This design was run with modified .lib files in place of the original ASAP7 PDK's. Gate delays, capacitances and power were changed (see the excerpt below), so these are not the results of the original ASAP7. The PDK's .lef, .gds and wire RC files are unchanged.

File: src/rtl/sn184_bcd2bin_seq.sv
// sn184_bcd2bin_seq: multi-cycle BCD-to-binary converter (reverse double-dabble).
// A packed DIGITS-digit BCD word is shifted right one bit per clock. After each
// shift, any BCD digit >= 8 has 3 subtracted. After BIN_W shifts, the low field
// holds the binary value.
// Ports:
//   clk      rising-edge clock
//   rst      synchronous active-high reset
//   start    conversion request, sampled only in IDLE
//   g_n      active-low output enable; 1 forces bin_out to all ones
//   bcd_in   packed BCD input (digit 0 = bits [3:0]), sampled with start
//   bin_out  binary result (or all ones when g_n = 1)
//   busy     high while shifting
//   done     one-cycle pulse when bin_out/err become valid
//   err      last accepted request held a digit > 9
module sn184_bcd2bin_seq #(
    parameter int unsigned DIGITS = 2,
    parameter int unsigned BIN_W  = 7
) (
    input  logic                  clk,
    input  logic                  rst,
    input  logic                  start,
    input  logic                  g_n,
    input  logic [4*DIGITS-1:0]   bcd_in,
    output logic [BIN_W-1:0]      bin_out,
    output logic                  busy,
    output logic                  done,
    output logic                  err
);

    localparam int unsigned BCD_W  = 4 * DIGITS;
    localparam int unsigned WORK_W = BCD_W + BIN_W;
    localparam int unsigned CNT_W  = $clog2(BIN_W + 1);

    typedef enum logic [1:0] {
        ST_IDLE  = 2'd0,
        ST_SHIFT = 2'd1,
        ST_DONE  = 2'd2
    } state_t;

    state_t              state_q, state_d;
    logic [WORK_W-1:0]   work_q, work_d;
    logic [CNT_W-1:0]    cnt_q, cnt_d;
    logic [BIN_W-1:0]    result_q, result_d;
    logic                err_q, err_d;

    logic [WORK_W-1:0]   step_c;
    logic                bad_digit_c;

    // Any input digit outside 0..9 marks the request invalid.
    always_comb begin
        bad_digit_c = 1'b0;
        for (int i = 0; i < int'(DIGITS); i++) begin
            if (bcd_in[4*i +: 4] > 4'd9) begin
                bad_digit_c = 1'b1;
            end
        end
    end

    // One iteration: shift right, then correct each BCD digit that is >= 8.
    always_comb begin
        logic [3:0] dig;
        step_c = work_q >> 1;
        dig    = 4'd0;
        for (int i = 0; i < int'(DIGITS); i++) begin
            dig = step_c[BIN_W + 4*i +: 4];
            if (dig >= 4'd8) begin
                step_c[BIN_W + 4*i +: 4] = dig - 4'd3;
            end
        end
    end

    // Next-state and datapath control.
    always_comb begin
        state_d  = state_q;
        work_d   = work_q;
        cnt_d    = cnt_q;
        result_d = result_q;
        err_d    = err_q;

        case (state_q)
            ST_IDLE: begin
                if (start) begin
                    err_d = 1'b0;
                    if (bad_digit_c) begin
                        err_d    = 1'b1;
                        result_d = '1;
                        state_d  = ST_DONE;
                    end else begin
                        work_d  = {bcd_in, BIN_W'(0)};
                        cnt_d   = CNT_W'(0);
                        state_d = ST_SHIFT;
                    end
                end
            end
            ST_SHIFT: begin
                work_d = step_c;
                cnt_d  = cnt_q + CNT_W'(1);
                if (cnt_q == CNT_W'(BIN_W - 1)) begin
                    result_d = step_c[BIN_W-1:0];
                    state_d  = ST_DONE;
                end
            end
            ST_DONE: begin
                state_d = ST_IDLE;
            end
            default: begin
                state_d = ST_IDLE;
            end
        endcase
    end

    // State and datapath registers.
    always_ff @(posedge clk) begin
        if (rst) begin
            state_q  <= ST_IDLE;
            work_q   <= '0;
            cnt_q    <= '0;
            result_q <= '0;
            err_q    <= 1'b0;
        end else begin
            state_q  <= state_d;
            work_q   <= work_d;
            cnt_q    <= cnt_d;
            result_q <= result_d;
            err_q    <= err_d;
        end
    end

    assign busy    = (state_q == ST_SHIFT);
    assign done    = (state_q == ST_DONE);
    assign err     = err_q;
    // The output enable acts only on the output; it never feeds back into state.
    assign bin_out = g_n ? '1 : result_q;

endmodule
File: config.mk
export PLATFORM = asap7
export DESIGN_NAME = sn184_bcd2bin_seq
export DESIGN_NICKNAME = d
export VERILOG_FILES = /design/src/rtl/sn184_bcd2bin_seq.sv
export SDC_FILE = /design/constraint.sdc
export NUM_CORES = 1
export LEC_CHECK = 0
export CORE_ASPECT_RATIO = 1.5
export CORE_MARGIN = 1
export CORE_UTILIZATION = 60
export CORNER = TC
export CTS_CLUSTER_SIZE = 16
export DETAILED_ROUTE_END_ITERATION = 10
export DONT_BUFFER_PORTS = 1
export PLACE_DENSITY = 0.74
export SLEW_MARGIN = 20
export SYNTH_ARGS = -nofsm -noshare
export SYNTH_HDL_FRONTEND = slang
export SYNTH_SLANG_ARGS = --single-unit
export TC_NLDM_LIB_FILES = /design/modified/asap7sc7p5t_AO_RVT_TT_nldm_211120.lib /design/modified/asap7sc7p5t_INVBUF_RVT_TT_nldm_220122.lib /design/modified/asap7sc7p5t_OA_RVT_TT_nldm_211120.lib /design/modified/asap7sc7p5t_SIMPLE_RVT_TT_nldm_211120.lib /design/modified/asap7sc7p5t_SEQ_RVT_TT_nldm_220123.lib
export TNS_END_PERCENT = 1
File: constraint.sdc
# times in ps, capacitances in fF
create_clock -name clk -period 616 [get_ports clk]
set_input_delay 123.2 -clock clk [delete_from_list [all_inputs] [get_ports clk]]
set_output_delay 123.2 -clock clk [all_outputs]
set_load 5 [all_outputs]
File: asap7_excerpts/config.mk
# From asap7/config.mk (excerpt)
# The design's config.mk overrides what is set with ?=.
export DONT_USE_CELLS          = *x1p*_ASAP7* *xp*_ASAP7*
export DONT_USE_CELLS          += SDF* ICG*
export PLACE_DENSITY ?= 0.60
export MIN_ROUTING_LAYER       ?= M2
export MIN_CLK_ROUTING_LAYER   ?= M4
export MAX_ROUTING_LAYER       ?= M7
File: asap7_excerpts/tech.lef
# From asap7/lef/asap7_tech_1x_201209.lef (excerpt)
LAYER M1
  TYPE ROUTING ;
  DIRECTION VERTICAL ;
  PITCH 0.036 ;
  WIDTH 0.018 ;
END M1
LAYER M2
  TYPE ROUTING ;
  DIRECTION HORIZONTAL ;
  WIDTH 0.018 ;
  PITCH 0.045 0.036 ;
END M2
LAYER M3
  TYPE ROUTING ;
  DIRECTION VERTICAL ;
  PITCH 0.036 ;
  WIDTH 0.018 ;
END M3
LAYER M4
  TYPE ROUTING ;
  DIRECTION HORIZONTAL ;
  PITCH 0.048 ;
  WIDTH 0.024 ;
END M4
LAYER M5
  TYPE ROUTING ;
  DIRECTION VERTICAL ;
  PITCH 0.048 ;
  WIDTH 0.024 ;
END M5
LAYER M6
  TYPE ROUTING ;
  DIRECTION HORIZONTAL ;
  PITCH 0.064 ;
  WIDTH 0.032 ;
END M6
LAYER M7
  TYPE ROUTING ;
  DIRECTION VERTICAL ;
  PITCH 0.064 ;
  WIDTH 0.032 ;
  TYPE ROUTING ;
  DIRECTION VERTICAL ;
END M7
# From asap7/lef/asap7sc7p5t_28_R_1x_220121a.lef (excerpt)
SITE asap7sc7p5t
  CLASS CORE ;
  SIZE 0.054 BY 0.270 ;
END asap7sc7p5t
File: asap7_excerpts/setRC.tcl
# From asap7/setRC.tcl (excerpt)
# kohm/um and fF/um, for estimates until the routed wires are extracted.
set_layer_rc -layer M2 -resistance 4.62311E-02 -capacitance 1.84542E-01
set_layer_rc -layer M3 -resistance 3.63251E-02 -capacitance 1.53955E-01
set_layer_rc -layer M4 -resistance 2.03083E-02 -capacitance 1.89434E-01
set_layer_rc -layer M5 -resistance 1.93005E-02 -capacitance 1.71593E-01
set_layer_rc -layer M6 -resistance 1.18619E-02 -capacitance 1.76146E-01
set_layer_rc -layer M7 -resistance 1.25311E-02 -capacitance 1.47030E-01
set_wire_rc -signal -resistance 3.23151E-02 -capacitance 1.73323E-01
set_wire_rc -clock -resistance 5.13971E-02 -capacitance 1.44549E-01
File: asap7_excerpts/modified/cells.lib
/* Modified .lib (not the original ASAP7 values) */
/* An excerpt, not the whole library; the values are the modified ones that the flow read. Cells:
   for some kinds of gate, the type with the most instances after synthesis. Some cells of the worst
   setup path after layout are included. Delay tables are given for some arcs of that path, cut to
   the rows and columns near its slews and loads. Further tables are examples, with their first few
   index points only. All files have the units and conditions of the first. Other cells, attributes
   and tables are omitted. */
/* /design/modified/asap7sc7p5t_AO_RVT_TT_nldm_211120.lib (modified) */
library (asap7sc7p5t_AO_RVT_TT_nldm_211120) {
  delay_model : table_lookup;
  capacitive_load_unit (1,ff);
  leakage_power_unit : "1pW";
  time_unit : "1ps";
  voltage_unit : "1V";
  input_threshold_pct_fall : 50;
  input_threshold_pct_rise : 50;
  nom_voltage : 0.7;
  output_threshold_pct_fall : 50;
  output_threshold_pct_rise : 50;
  slew_lower_threshold_pct_fall : 10;
  slew_lower_threshold_pct_rise : 10;
  slew_upper_threshold_pct_fall : 90;
  slew_upper_threshold_pct_rise : 90;
  lu_table_template (delay_template_7x7_x1) {
    variable_1 : input_net_transition;
    variable_2 : total_output_net_capacitance;
  }
  power_lut_template (power_template_7x7_x1) {
    variable_1 : input_transition_time;
    variable_2 : total_output_net_capacitance;
  }
  cell (AOI221x1_ASAP7_75t_R) {
    area : 0.20412;
    leakage_power () {
      value : 55.9643;
    }
    pin (Y) {
      direction : output;
      function : "(!A1 * !B1 * !C) + (!A1 * !B2 * !C) + (!A2 * !B1 * !C) + (!A2 * !B2 * !C)";
      timing () {
        related_pin : "A1";
        timing_sense : negative_unate;
        timing_type : combinational;
        cell_rise (delay_template_7x7_x1) {
          index_1 ("5, 10");
          index_2 ("0.72, 1.44, 2.88");
          values ( \
            "14.8521, 19.3064, 28.1058", \
            "16.2185, 20.7097, 29.5452" \
          );
        }
      }
      internal_power () {
        related_pin : "C";
        when : "(!A1 * !A2 * !B1 * !B2)";
        rise_power (power_template_7x7_x1) {
          index_1 ("5, 10");
          index_2 ("0.72, 1.44");
          values ( \
            "0.143949, 0.146099", \
            "0.140832, 0.141901" \
          );
        }
      }
    }
    pin (A1) {
      direction : input;
      capacitance : 1.0058;
      rise_capacitance : 0.98675;
      fall_capacitance : 1.0058;
    }
    pin (A2) {
      direction : input;
      capacitance : 0.952427;
      rise_capacitance : 0.942537;
      fall_capacitance : 0.952427;
    }
    pin (B1) {
      direction : input;
      capacitance : 1.00543;
      rise_capacitance : 0.991251;
      fall_capacitance : 1.00543;
    }
    pin (B2) {
      direction : input;
      capacitance : 0.95886;
      rise_capacitance : 0.951786;
      fall_capacitance : 0.95886;
    }
    pin (C) {
      direction : input;
      capacitance : 0.99095;
      rise_capacitance : 0.99095;
      fall_capacitance : 0.990111;
    }
  }
}
/* /design/modified/asap7sc7p5t_INVBUF_RVT_TT_nldm_220122.lib (modified) */
library (asap7sc7p5t_INVBUF_RVT_TT_nldm_211120) {
  lu_table_template (delay_template_7x7_x1) {
    variable_1 : input_net_transition;
    variable_2 : total_output_net_capacitance;
  }
  cell (BUFx2_ASAP7_75t_R) {
    area : 0.0729;
    leakage_power () {
      value : 105.048;
    }
    pin (Y) {
      direction : output;
      function : "A";
      timing () {
        related_pin : "A";
        timing_sense : positive_unate;
        timing_type : combinational;
        cell_rise (delay_template_7x7_x1) {
          index_1 ("5, 10");
          index_2 ("1.44, 2.88, 5.76");
          values ( \
            "17.4819, 20.9046, 27.0723", \
            "19.317, 22.6678, 28.9485" \
          );
        }
      }
    }
    pin (A) {
      direction : input;
      capacitance : 0.731962;
      rise_capacitance : 0.731962;
      fall_capacitance : 0.731895;
    }
  }
  cell (INVx1_ASAP7_75t_R) {
    area : 0.04374;
    leakage_power () {
      value : 31.7185;
    }
    pin (Y) {
      direction : output;
      function : "!A";
    }
    pin (A) {
      direction : input;
      capacitance : 0.799707;
      rise_capacitance : 0.799707;
      fall_capacitance : 0.799345;
    }
  }
  cell (INVx2_ASAP7_75t_R) {
    area : 0.05832;
    pin (Y) {
      direction : output;
      function : "!A";
      timing () {
        related_pin : "A";
        timing_sense : negative_unate;
        timing_type : combinational;
        cell_fall (delay_template_7x7_x1) {
          index_1 ("40, 80, 160");
          index_2 ("11.52, 23.04, 46.08");
          values ( \
            "26.7676, 41.1121, 69.7505", \
            "36.0129, 52.2851, 80.8161", \
            "48.3461, 70.6167, 103.398" \
          );
        }
      }
    }
    pin (A) {
      direction : input;
      capacitance : 1.53872;
      rise_capacitance : 1.53872;
      fall_capacitance : 1.53718;
    }
  }
  cell (INVx4_ASAP7_75t_R) {
    area : 0.08748;
    pin (Y) {
      direction : output;
      function : "!A";
      timing () {
        related_pin : "A";
        timing_sense : negative_unate;
        timing_type : combinational;
        cell_fall (delay_template_7x7_x1) {
          index_1 ("80, 160");
          index_2 ("2.88, 5.76, 11.52");
          values ( \
            "12.7179, 17.7456, 25.2133", \
            "16.4171, 23.2978, 33.5769" \
          );
        }
      }
    }
    pin (A) {
      direction : input;
      capacitance : 3.01402;
      rise_capacitance : 3.01357;
      fall_capacitance : 3.01402;
    }
  }
}
/* /design/modified/asap7sc7p5t_OA_RVT_TT_nldm_211120.lib (modified) */
library (asap7sc7p5t_OA_RVT_TT_nldm_211120) {
  lu_table_template (delay_template_7x7_x1) {
    variable_1 : input_net_transition;
    variable_2 : total_output_net_capacitance;
  }
  power_lut_template (power_template_7x7_x1) {
    variable_1 : input_transition_time;
    variable_2 : total_output_net_capacitance;
  }
  cell (OA21x2_ASAP7_75t_R) {
    area : 0.10206;
    leakage_power () {
      value : 85.3546;
    }
    pin (Y) {
      direction : output;
      function : "(A1 * B) + (A2 * B)";
      timing () {
        related_pin : "A1";
        timing_sense : positive_unate;
        timing_type : combinational;
        cell_rise (delay_template_7x7_x1) {
          index_1 ("5, 10, 20");
          index_2 ("1.44, 2.88, 5.76");
          values ( \
            "24.8212, 29.161, 36.6934", \
            "26.6109, 30.9477, 38.4708", \
            "30.5063, 34.7773, 42.3136" \
          );
        }
      }
      internal_power () {
        related_pin : "B";
        when : "(!A1 * A2)";
        rise_power (power_template_7x7_x1) {
          index_1 ("5, 10, 20");
          index_2 ("1.44, 2.88, 5.76");
          values ( \
            "0.185363, 0.19432, 0.203408", \
            "0.181411, 0.190098, 0.199419", \
            "0.176945, 0.180967, 0.19109" \
          );
        }
      }
    }
    pin (A1) {
      direction : input;
      capacitance : 0.565778;
      rise_capacitance : 0.558088;
      fall_capacitance : 0.565778;
    }
    pin (A2) {
      direction : input;
      capacitance : 0.596589;
      rise_capacitance : 0.595602;
      fall_capacitance : 0.596589;
    }
    pin (B) {
      direction : input;
      capacitance : 0.584107;
      rise_capacitance : 0.584107;
      fall_capacitance : 0.576413;
    }
  }
}
/* /design/modified/asap7sc7p5t_SIMPLE_RVT_TT_nldm_211120.lib (modified) */
library (asap7sc7p5t_SIMPLE_RVT_TT_nldm_211120) {
  lu_table_template (delay_template_7x7_x1) {
    variable_1 : input_net_transition;
    variable_2 : total_output_net_capacitance;
  }
  cell (AND3x1_ASAP7_75t_R) {
    area : 0.08748;
    leakage_power () {
      value : 54.4104;
    }
    pin (Y) {
      direction : output;
      function : "(A * B * C)";
      timing () {
        related_pin : "A";
        timing_sense : positive_unate;
        timing_type : combinational;
        cell_rise (delay_template_7x7_x1) {
          index_1 ("5, 10, 20");
          index_2 ("0.72, 1.44, 2.88");
          values ( \
            "18.3987, 21.5759, 27.0095", \
            "19.4872, 22.7041, 28.0753", \
            "21.8947, 25.0191, 30.4433" \
          );
        }
      }
    }
    pin (A) {
      direction : input;
      capacitance : 0.589755;
      rise_capacitance : 0.589102;
      fall_capacitance : 0.589755;
    }
    pin (B) {
      direction : input;
      capacitance : 0.553015;
      rise_capacitance : 0.553015;
      fall_capacitance : 0.541101;
    }
    pin (C) {
      direction : input;
      capacitance : 0.55229;
      rise_capacitance : 0.55229;
      fall_capacitance : 0.539277;
    }
  }
  cell (NAND2x1_ASAP7_75t_R) {
    area : 0.08748;
    leakage_power () {
      value : 43.793;
    }
    pin (Y) {
      direction : output;
      function : "(!A) + (!B)";
    }
    pin (A) {
      direction : input;
      capacitance : 0.990183;
      rise_capacitance : 0.990183;
      fall_capacitance : 0.953971;
    }
    pin (B) {
      direction : input;
      capacitance : 0.990331;
      rise_capacitance : 0.988843;
      fall_capacitance : 0.990331;
    }
  }
  cell (NAND2x2_ASAP7_75t_R) {
    area : 0.1458;
    pin (Y) {
      direction : output;
      function : "(!A) + (!B)";
      timing () {
        related_pin : "B";
        timing_sense : negative_unate;
        timing_type : combinational;
        cell_rise (delay_template_7x7_x1) {
          index_1 ("20, 40");
          index_2 ("5.76, 11.52");
          values ( \
            "24.8535, 37.4394", \
            "32.7895, 45.7929" \
          );
        }
      }
    }
    pin (A) {
      direction : input;
      capacitance : 1.92205;
      rise_capacitance : 1.92205;
      fall_capacitance : 1.84754;
    }
    pin (B) {
      direction : input;
      capacitance : 2.03952;
      rise_capacitance : 2.03814;
      fall_capacitance : 2.03952;
    }
  }
  cell (NOR2x1_ASAP7_75t_R) {
    area : 0.08748;
    leakage_power () {
      value : 32.8251;
    }
    pin (Y) {
      direction : output;
      function : "(!A * !B)";
      timing () {
        related_pin : "A";
        timing_sense : negative_unate;
        timing_type : combinational;
        cell_rise (delay_template_7x7_x1) {
          index_1 ("5, 10, 20");
          index_2 ("0.72, 1.44");
          values ( \
            "8.45149, 11.0064", \
            "9.82071, 12.3957", \
            "11.9946, 14.86" \
          );
        }
      }
    }
    pin (A) {
      direction : input;
      capacitance : 1.4019;
      rise_capacitance : 1.34924;
      fall_capacitance : 1.4019;
    }
    pin (B) {
      direction : input;
      capacitance : 1.42405;
      rise_capacitance : 1.42405;
      fall_capacitance : 1.42059;
    }
  }
  cell (OR3x1_ASAP7_75t_R) {
    area : 0.08748;
    leakage_power () {
      value : 74.0899;
    }
    pin (Y) {
      direction : output;
      function : "(A) + (B) + (C)";
      timing () {
        related_pin : "A";
        timing_sense : positive_unate;
        timing_type : combinational;
        cell_rise (delay_template_7x7_x1) {
          index_1 ("5, 10, 20");
          index_2 ("0.72, 1.44");
          values ( \
            "13.3047, 16.365", \
            "14.9804, 18.0349", \
            "17.8554, 20.9173" \
          );
        }
      }
    }
    pin (A) {
      direction : input;
      capacitance : 0.828113;
      rise_capacitance : 0.828113;
      fall_capacitance : 0.825177;
    }
    pin (B) {
      direction : input;
      capacitance : 0.774287;
      rise_capacitance : 0.75844;
      fall_capacitance : 0.774287;
    }
    pin (C) {
      direction : input;
      capacitance : 0.774687;
      rise_capacitance : 0.757362;
      fall_capacitance : 0.774687;
    }
  }
  cell (XNOR2x2_ASAP7_75t_R) {
    area : 0.16038;
    leakage_power () {
      value : 127.73;
    }
    pin (Y) {
      direction : output;
      function : "(A * B) + (!A * !B)";
      timing () {
        related_pin : "A";
        timing_sense : positive_unate;
        timing_type : combinational;
        when : "B";
        cell_rise (delay_template_7x7_x1) {
          index_1 ("5, 10, 20");
          index_2 ("1.44, 2.88, 5.76");
          values ( \
            "27.0364, 31.5991, 39.4349", \
            "28.4619, 33.024, 40.8613", \
            "31.2375, 35.7845, 43.5927" \
          );
        }
      }
    }
    pin (A) {
      direction : input;
      capacitance : 1.19637;
      rise_capacitance : 1.19112;
      fall_capacitance : 1.19637;
    }
    pin (B) {
      direction : input;
      capacitance : 1.15663;
      rise_capacitance : 1.15663;
      fall_capacitance : 1.028;
    }
  }
}
/* /design/modified/asap7sc7p5t_SEQ_RVT_TT_nldm_220123.lib (modified) */
library (asap7sc7p5t_SEQ_RVT_TT_nldm_220123) {
  lu_table_template (delay_template_7x7) {
    variable_1 : input_net_transition;
    variable_2 : total_output_net_capacitance;
  }
  power_lut_template (passive_power_template_7x1) {
    variable_1 : input_transition_time;
  }
  cell (DFFHQNx1_ASAP7_75t_R) {
    area : 0.2916;
    leakage_power () {
      value : 121.761;
    }
    pin (QN) {
      direction : output;
      function : "IQN";
      timing () {
        related_pin : "CLK";
        timing_sense : non_unate;
        timing_type : rising_edge;
        cell_rise (delay_template_7x7) {
          index_1 ("40, 80");
          index_2 ("5.76, 11.52");
          values ( \
            "90.9037, 116.68", \
            "99.0104, 124.781" \
          );
        }
      }
    }
    pin (CLK) {
      direction : input;
      capacitance : 0.564936;
      rise_capacitance : 0.564616;
      fall_capacitance : 0.564936;
      internal_power () {
        when : "(!D * !QN)";
        fall_power (passive_power_template_7x1) {
          index_1 ("5, 10, 20");
          values ( \
            "0.378732, 0.376467, 0.372574" \
          );
        }
      }
    }
    pin (D) {
      direction : input;
      capacitance : 0.664998;
      rise_capacitance : 0.664998;
      fall_capacitance : 0.66129;
    }
    ff (IQN,IQNN) {
      clocked_on : "CLK";
      next_state : "!D";
    }
  }
}
Results with the modified .lib:
### After elaboration in Yosys (flattened, before gate mapping)

Cells that the tools add are included.

* register bits after elaboration: 28
* memories: 0
* input port bits: 12
* bits in writable memories: 0
* word-level logic and storage cells: 45
* output and inout bits: 10
* latch bits: 0
* bits in read-only memories: 0

* add/sub/neg operators: 3
* div/mod/pow operators: 0
* magnitude comparators: 4
* equality and inequality tests: 7
* multiplexer cells: 20
* multiply operators: 0
* reductions and logical operators: 6
* bitwise operators: 0
* shifts and indexed selects: 0

Operators with widths (count)
* 15-bit two-way mux: 2
* 15-bit case mux with 2 select lines: 1
* 7-bit two-way mux: 4
* 7-bit case mux with 2 select lines: 1
* 4-bit > comparator (second input constant): 2
* 4-bit two-way mux: 2
* 2-bit two-way mux: 3
* 3-bit two-way mux: 2
* 2-bit inequality test (second input constant): 3
* 3-bit case mux with 2 select lines: 1
* 3-bit by 4-bit greater-or-equal comparator with 1-bit output (second input constant): 1
* 4-bit greater-or-equal comparator (second input constant): 1
* 2-bit case mux with 2 select lines: 1
* 2-bit AND reduction: 2
* 4-bit AND reduction: 1
* 3-bit by 2-bit subtractor with 4-bit output (second input constant): 1
* 4-bit by 2-bit subtractor with 4-bit output (second input constant): 1
* 3-bit by 1-bit adder with 3-bit output (second input constant): 1
* 3-bit == test (second input constant): 1
* 1-bit two-way mux: 3
* 3-bit AND reduction: 1
* 2-bit by 1-bit == test with 1-bit output (second input constant): 1
* 2-bit == test (second input constant): 1
* 2-bit zero test: 1
* 2 further kinds: 2

### Depth between registers and ports, before layout

* word-level depth: 6
* gate-level depth with buffers: 6
* gate-level depth less buffers: 5

### Worst setup path after synthesis

No wires, ideal clock.

* kind: register to output
* start: reg state_q[0]
* end: out busy
* data required time: 492.8 ps
* slack: 307.9 ps
* data arrival time: 184.9 ps
* stages on the path, launching flop included: 5
* path buffers: 1
* path through: DFFHQNx1 INVx4 NAND2x2 INVx2 BUFx3

* cells in the longest elaborated chain, start to end: 1

Ends and longest elaborated chain
* start, declared: RTL line 40 `state_t state_q, state_d;`
* start signal, assigned: RTL line 121 `state_q <= state_d;`
* 2-bit by 1-bit == test with 1-bit output: RTL line 129 `assign busy = (state_q == ST_SHIFT);`
* end, declared: RTL line 25 `output logic busy,`

No other way between the ends.

### Worst setup path in the final report

Ends and elaborated chain as after synthesis.

### Use of the excerpt's cells after synthesis

Instances and area
* DFFHQNx1: count 27, total area 7.873 sq um
* INVx1: count 13, total area 0.569 sq um
* NOR2x1: count 11, total area 0.962 sq um
* OA21x2: count 10, total area 1.021 sq um
* NAND2x1: count 8, total area 0.700 sq um
* AOI221x1: count 7, total area 1.429 sq um
* AND3x1: count 6, total area 0.525 sq um
* OR3x1: count 6, total area 0.525 sq um
* BUFx2: count 4, total area 0.292 sq um
* XNOR2x2: count 2, total area 0.321 sq um
* NAND2x2: count 1, total area 0.146 sq um
* INVx4: count 1, total area 0.087 sq um
* INVx2: count 1, total area 0.058 sq um
* types not in the excerpt (20): count 45, total area 5.307 sq um
* total: count 142, total area 19.814 sq um

### Slew, load and delay along the final worst setup path

Loads are pin plus wire capacitance. Wire resistance can move a delay away from a plain table lookup.

* kind: register to output
* launch clock arrival: 54.7 ps

Arcs
* DFFHQNx1: arc CLK to QN, edges rise to rise, input wire delay 0.0 ps, input slew 49.6 ps, fanout 9, load 10.07 fF, arc delay 111.2 ps
* INVx4: arc A to Y, edges rise to fall, input wire delay 1.9 ps, input slew 110.9 ps, fanout 10, load 7.57 fF, arc delay 22.1 ps
* NAND2x2: arc B to Y, edges fall to rise, input wire delay 1.0 ps, input slew 28.8 ps, fanout 8, load 7.44 fF, arc delay 31.8 ps
* INVx2: arc A to Y, edges rise to fall, input wire delay 0.7 ps, input slew 61.6 ps, fanout 13, load 14.58 fF, arc delay 34.6 ps

* data arrival time: 261.0 ps
* data required time: 492.8 ps
* slack: 231.8 ps

Results with the modified .lib:
==> impl_metrics.tcl <==
set metrics [dict create \
    outcome "complete, no violations" \
    syn_area_um2 19.8 \
    grt_overflow_total 0 \
    critical_path_buf_inv_count 2 \
    place.gp.congestion 0.518 \
    finalSetupTns_ps 0 \
    cts_hold_buf 0 \
    core_um2 31.3 \
    multi_input_area_um2 10.5 \
    antennaDiodeCount 0 \
    end_kind "output port" \
    post-route-period-util_pct 62.4 \
    finalInstanceArea_um2 21.0 \
    synth-compound-area-share_pct 30.3 \
    cts_root_buf "BUFx2" \
    synth_area_leaders "DFFHQNx1 (40%), AOI221x1 (7.2%), OA21x2 (5.2%)" \
    postCtsSetupRepairBufs 0 \
    dp.cells 185 \
    ff_latch_area_um2 7.87 \
    fmax_ghz 2.60 \
    p_leak_uw 0.00828 \
    syn_to_final_growth_pct 5.74 \
    ir_drop_mv 1.69 \
    cp_max_fo 13 \
    rsz0062_at_grt "false" \
    slew_violations 0 \
    worst_hold_path_type "input port to flip-flop" \
    synth.avg_cell_area_um2 0.140 \
    viasPerCell 6.61 \
    powerDensity_mw_per_mm2 4170 \
    cts_resized 0 \
    drtIter0Drc 15 \
    clk_path_buf_depth 2 \
    drv_cap 0 \
    worst_setup_hold_path_clk_slew_ps 50 \
    fin_worst_skew_ps 5.67 \
    yosysSeqAreaShare_pct 39.7 \
    grt_pass1_vias 1213 \
    wl_m4_um 33 \
    path_class "flip-flop to output port" \
    timing.hold.ws_ps 52.5 \
    cts_tree "done" \
    start_kind "flip-flop" \
    synth-simple-area-share_pct 20.2 \
    final_common_cell "DFFHQNx1" \
    wl_m2_um 108 \
    yosys_warnings 1 \
    wl_um 323 \
    synth-xor-area-share_pct 2.43 \
    synthAdderAreaFrac_pct 0 \
    final_cell_mix "DFFHQNx1 (27), INVx1 (13), NOR2x1 (11)" \
    synth_top_area_cell "DFFHQNx1" \
    crit_arrival_ps 261 \
    die_w_um 6.69 \
    slowest_delay_ps 111 \
    numCtsBuffers 3 \
    grt_pass1_wl_um 511 \
    clock_latency_ps 55 \
    num_vias 1249 \
    dpl.hpwl_um 253 \
    wl_per_cell_um 1.71 \
    drc 0 \
    drive_above_1_share_pct 25.9 \
    cts.sinks 27 \
    crit_family "flip-flops" \
    worst_pin_slew_ps 111 \
    m3WireLength_um 170 \
    setup_viol 0 \
    slowest_stage "DFFHQNx1" \
    port_buffers 0 \
    htreeDepth 1 \
    die_h_um 9.04 \
    dieArea_um2 60.5 \
    yosysTopAreaCellShare_pct 39.7 \
    cp.required_ps 493 \
    hold_viol 0 \
    stdcell_count 189 \
    grt_max_degree 19 \
    min_period_ps 384 \
    start_util_pct 63.2 \
    ys_ff_latch 27 \
    grt_usage_pct 6.78 \
    io_pins 22 \
    n_fill_cell 176 \
    placed_area_um2 20.7 \
    synthDistinctLibCells 33 \
    synthesis.nets 154 \
    nNetsFinal 152 \
    design_power_total_uw 87.3 \
    drt_first_pass_iters 4 \
    netlist_instances 142 \
    slew_headroom_pct 65.3 \
    drtAntennaViolNets 0 \
    synth_comb_area_leader "compound AO/OA/AOI/OAI gates" \
    crit_chain "INVx4 -> NAND2x2 -> INVx2" \
    rows 25 \
]
worst reg2reg max path: stages (launching register included):
cell      delay, ps
DFFHQNx1        111
INVx4            24
NAND2x2          33
INVx2            35
NOR2x1           41
OA211x2          47
Yosys cell counts:
cell	number
OA31x2	1
XOR2x2	1
AOI211x1	3
BUFx6f	1
INVx1	13
INVx6	1
OR2x2	4
OAI21x1	4
BUFx2	4
AO32x1	7
NOR2x1	11
OR5x1	1
AND3x1	6
OA211x2	5
INVx4	1
AO21x1	4
XNOR2x2	2
OR3x1	6
AOI21x1	2
AOI221x1	7
DFFHQNx1	27
BUFx3	2
OR3x2	1
NAND2x1	8
AO211x2	1
NAND2x2	1
AO22x1	1
OA21x2	10
OR4x1	1
AND4x1	1
AND5x1	1
AND2x2	3
INVx2	1
registers in the layout (all words and copies together), names as in the netlist:
signal,count
work_q,14
result_q,7
cnt_q,3
state_q,2
err,1
worst paths after layout:
| path | start | end | slack (ps) | cells after the start |
|---|---|---|---|---|
| max | state_q[0] | busy | 232 | 3 |
| min | rst | state_q[1] | 52 | 1 |
| max reg2reg | state_q[0] | work_q[12] | 311 | 5 |
| min reg2reg | work_q[2] | result_q[1] | 60 | 1 |
cells by family after synthesis:
kind of cell | after synthesis
AOI/OAI and AO/OA | 45
and+or+nand+nor | 44
DFF | 27
buffers and inverters | 23
xor gates and xnor gates | 3
metal layers:
| layer | GRT usage [%] | vias to the layer above | share of wire, % |
|---|---|---|---|
| M1 | - | 503 | - |
| M2 | 12.4 | 673 | 33 |
| M3 | 14.8 | 61 | 53 |
| M4 | 3.10 | 12 | 10 |
| M5 | 2.49 | 0 | 3.1 |
| M6 | 0 | 0 | 0 |
| M7 | 0 | - | 0 |
final cells by class:
class / count / area share [%]
clock buffers: 4 / 1.39
inverters: 16 / 3.97
flip-flops and latches: 27 / 37.6
multi-input cells: 92 / 50.1
well taps: 50 / 6.96
power breakdown:
part | internal, uW | switching (uW) | leakage [uW]
combinational | 8.35 | 14.7 | 0.00487
clock | 4.67 | 16.7 | 0.000210
sequential | 37.9 | 5.03 | 0.00320
total | 50.9 | 36.4 | 0.00828
stage by stage:
step	utilization (%)	worst slack (ps)
after floorplan	-	308
after global placement	65.9	304
after detailed placement	65.9	303
after CTS	66.8	234
after global routing	66.8	223
final	66.8	232
No activity file was read; power rests on OpenSTA's default activity.
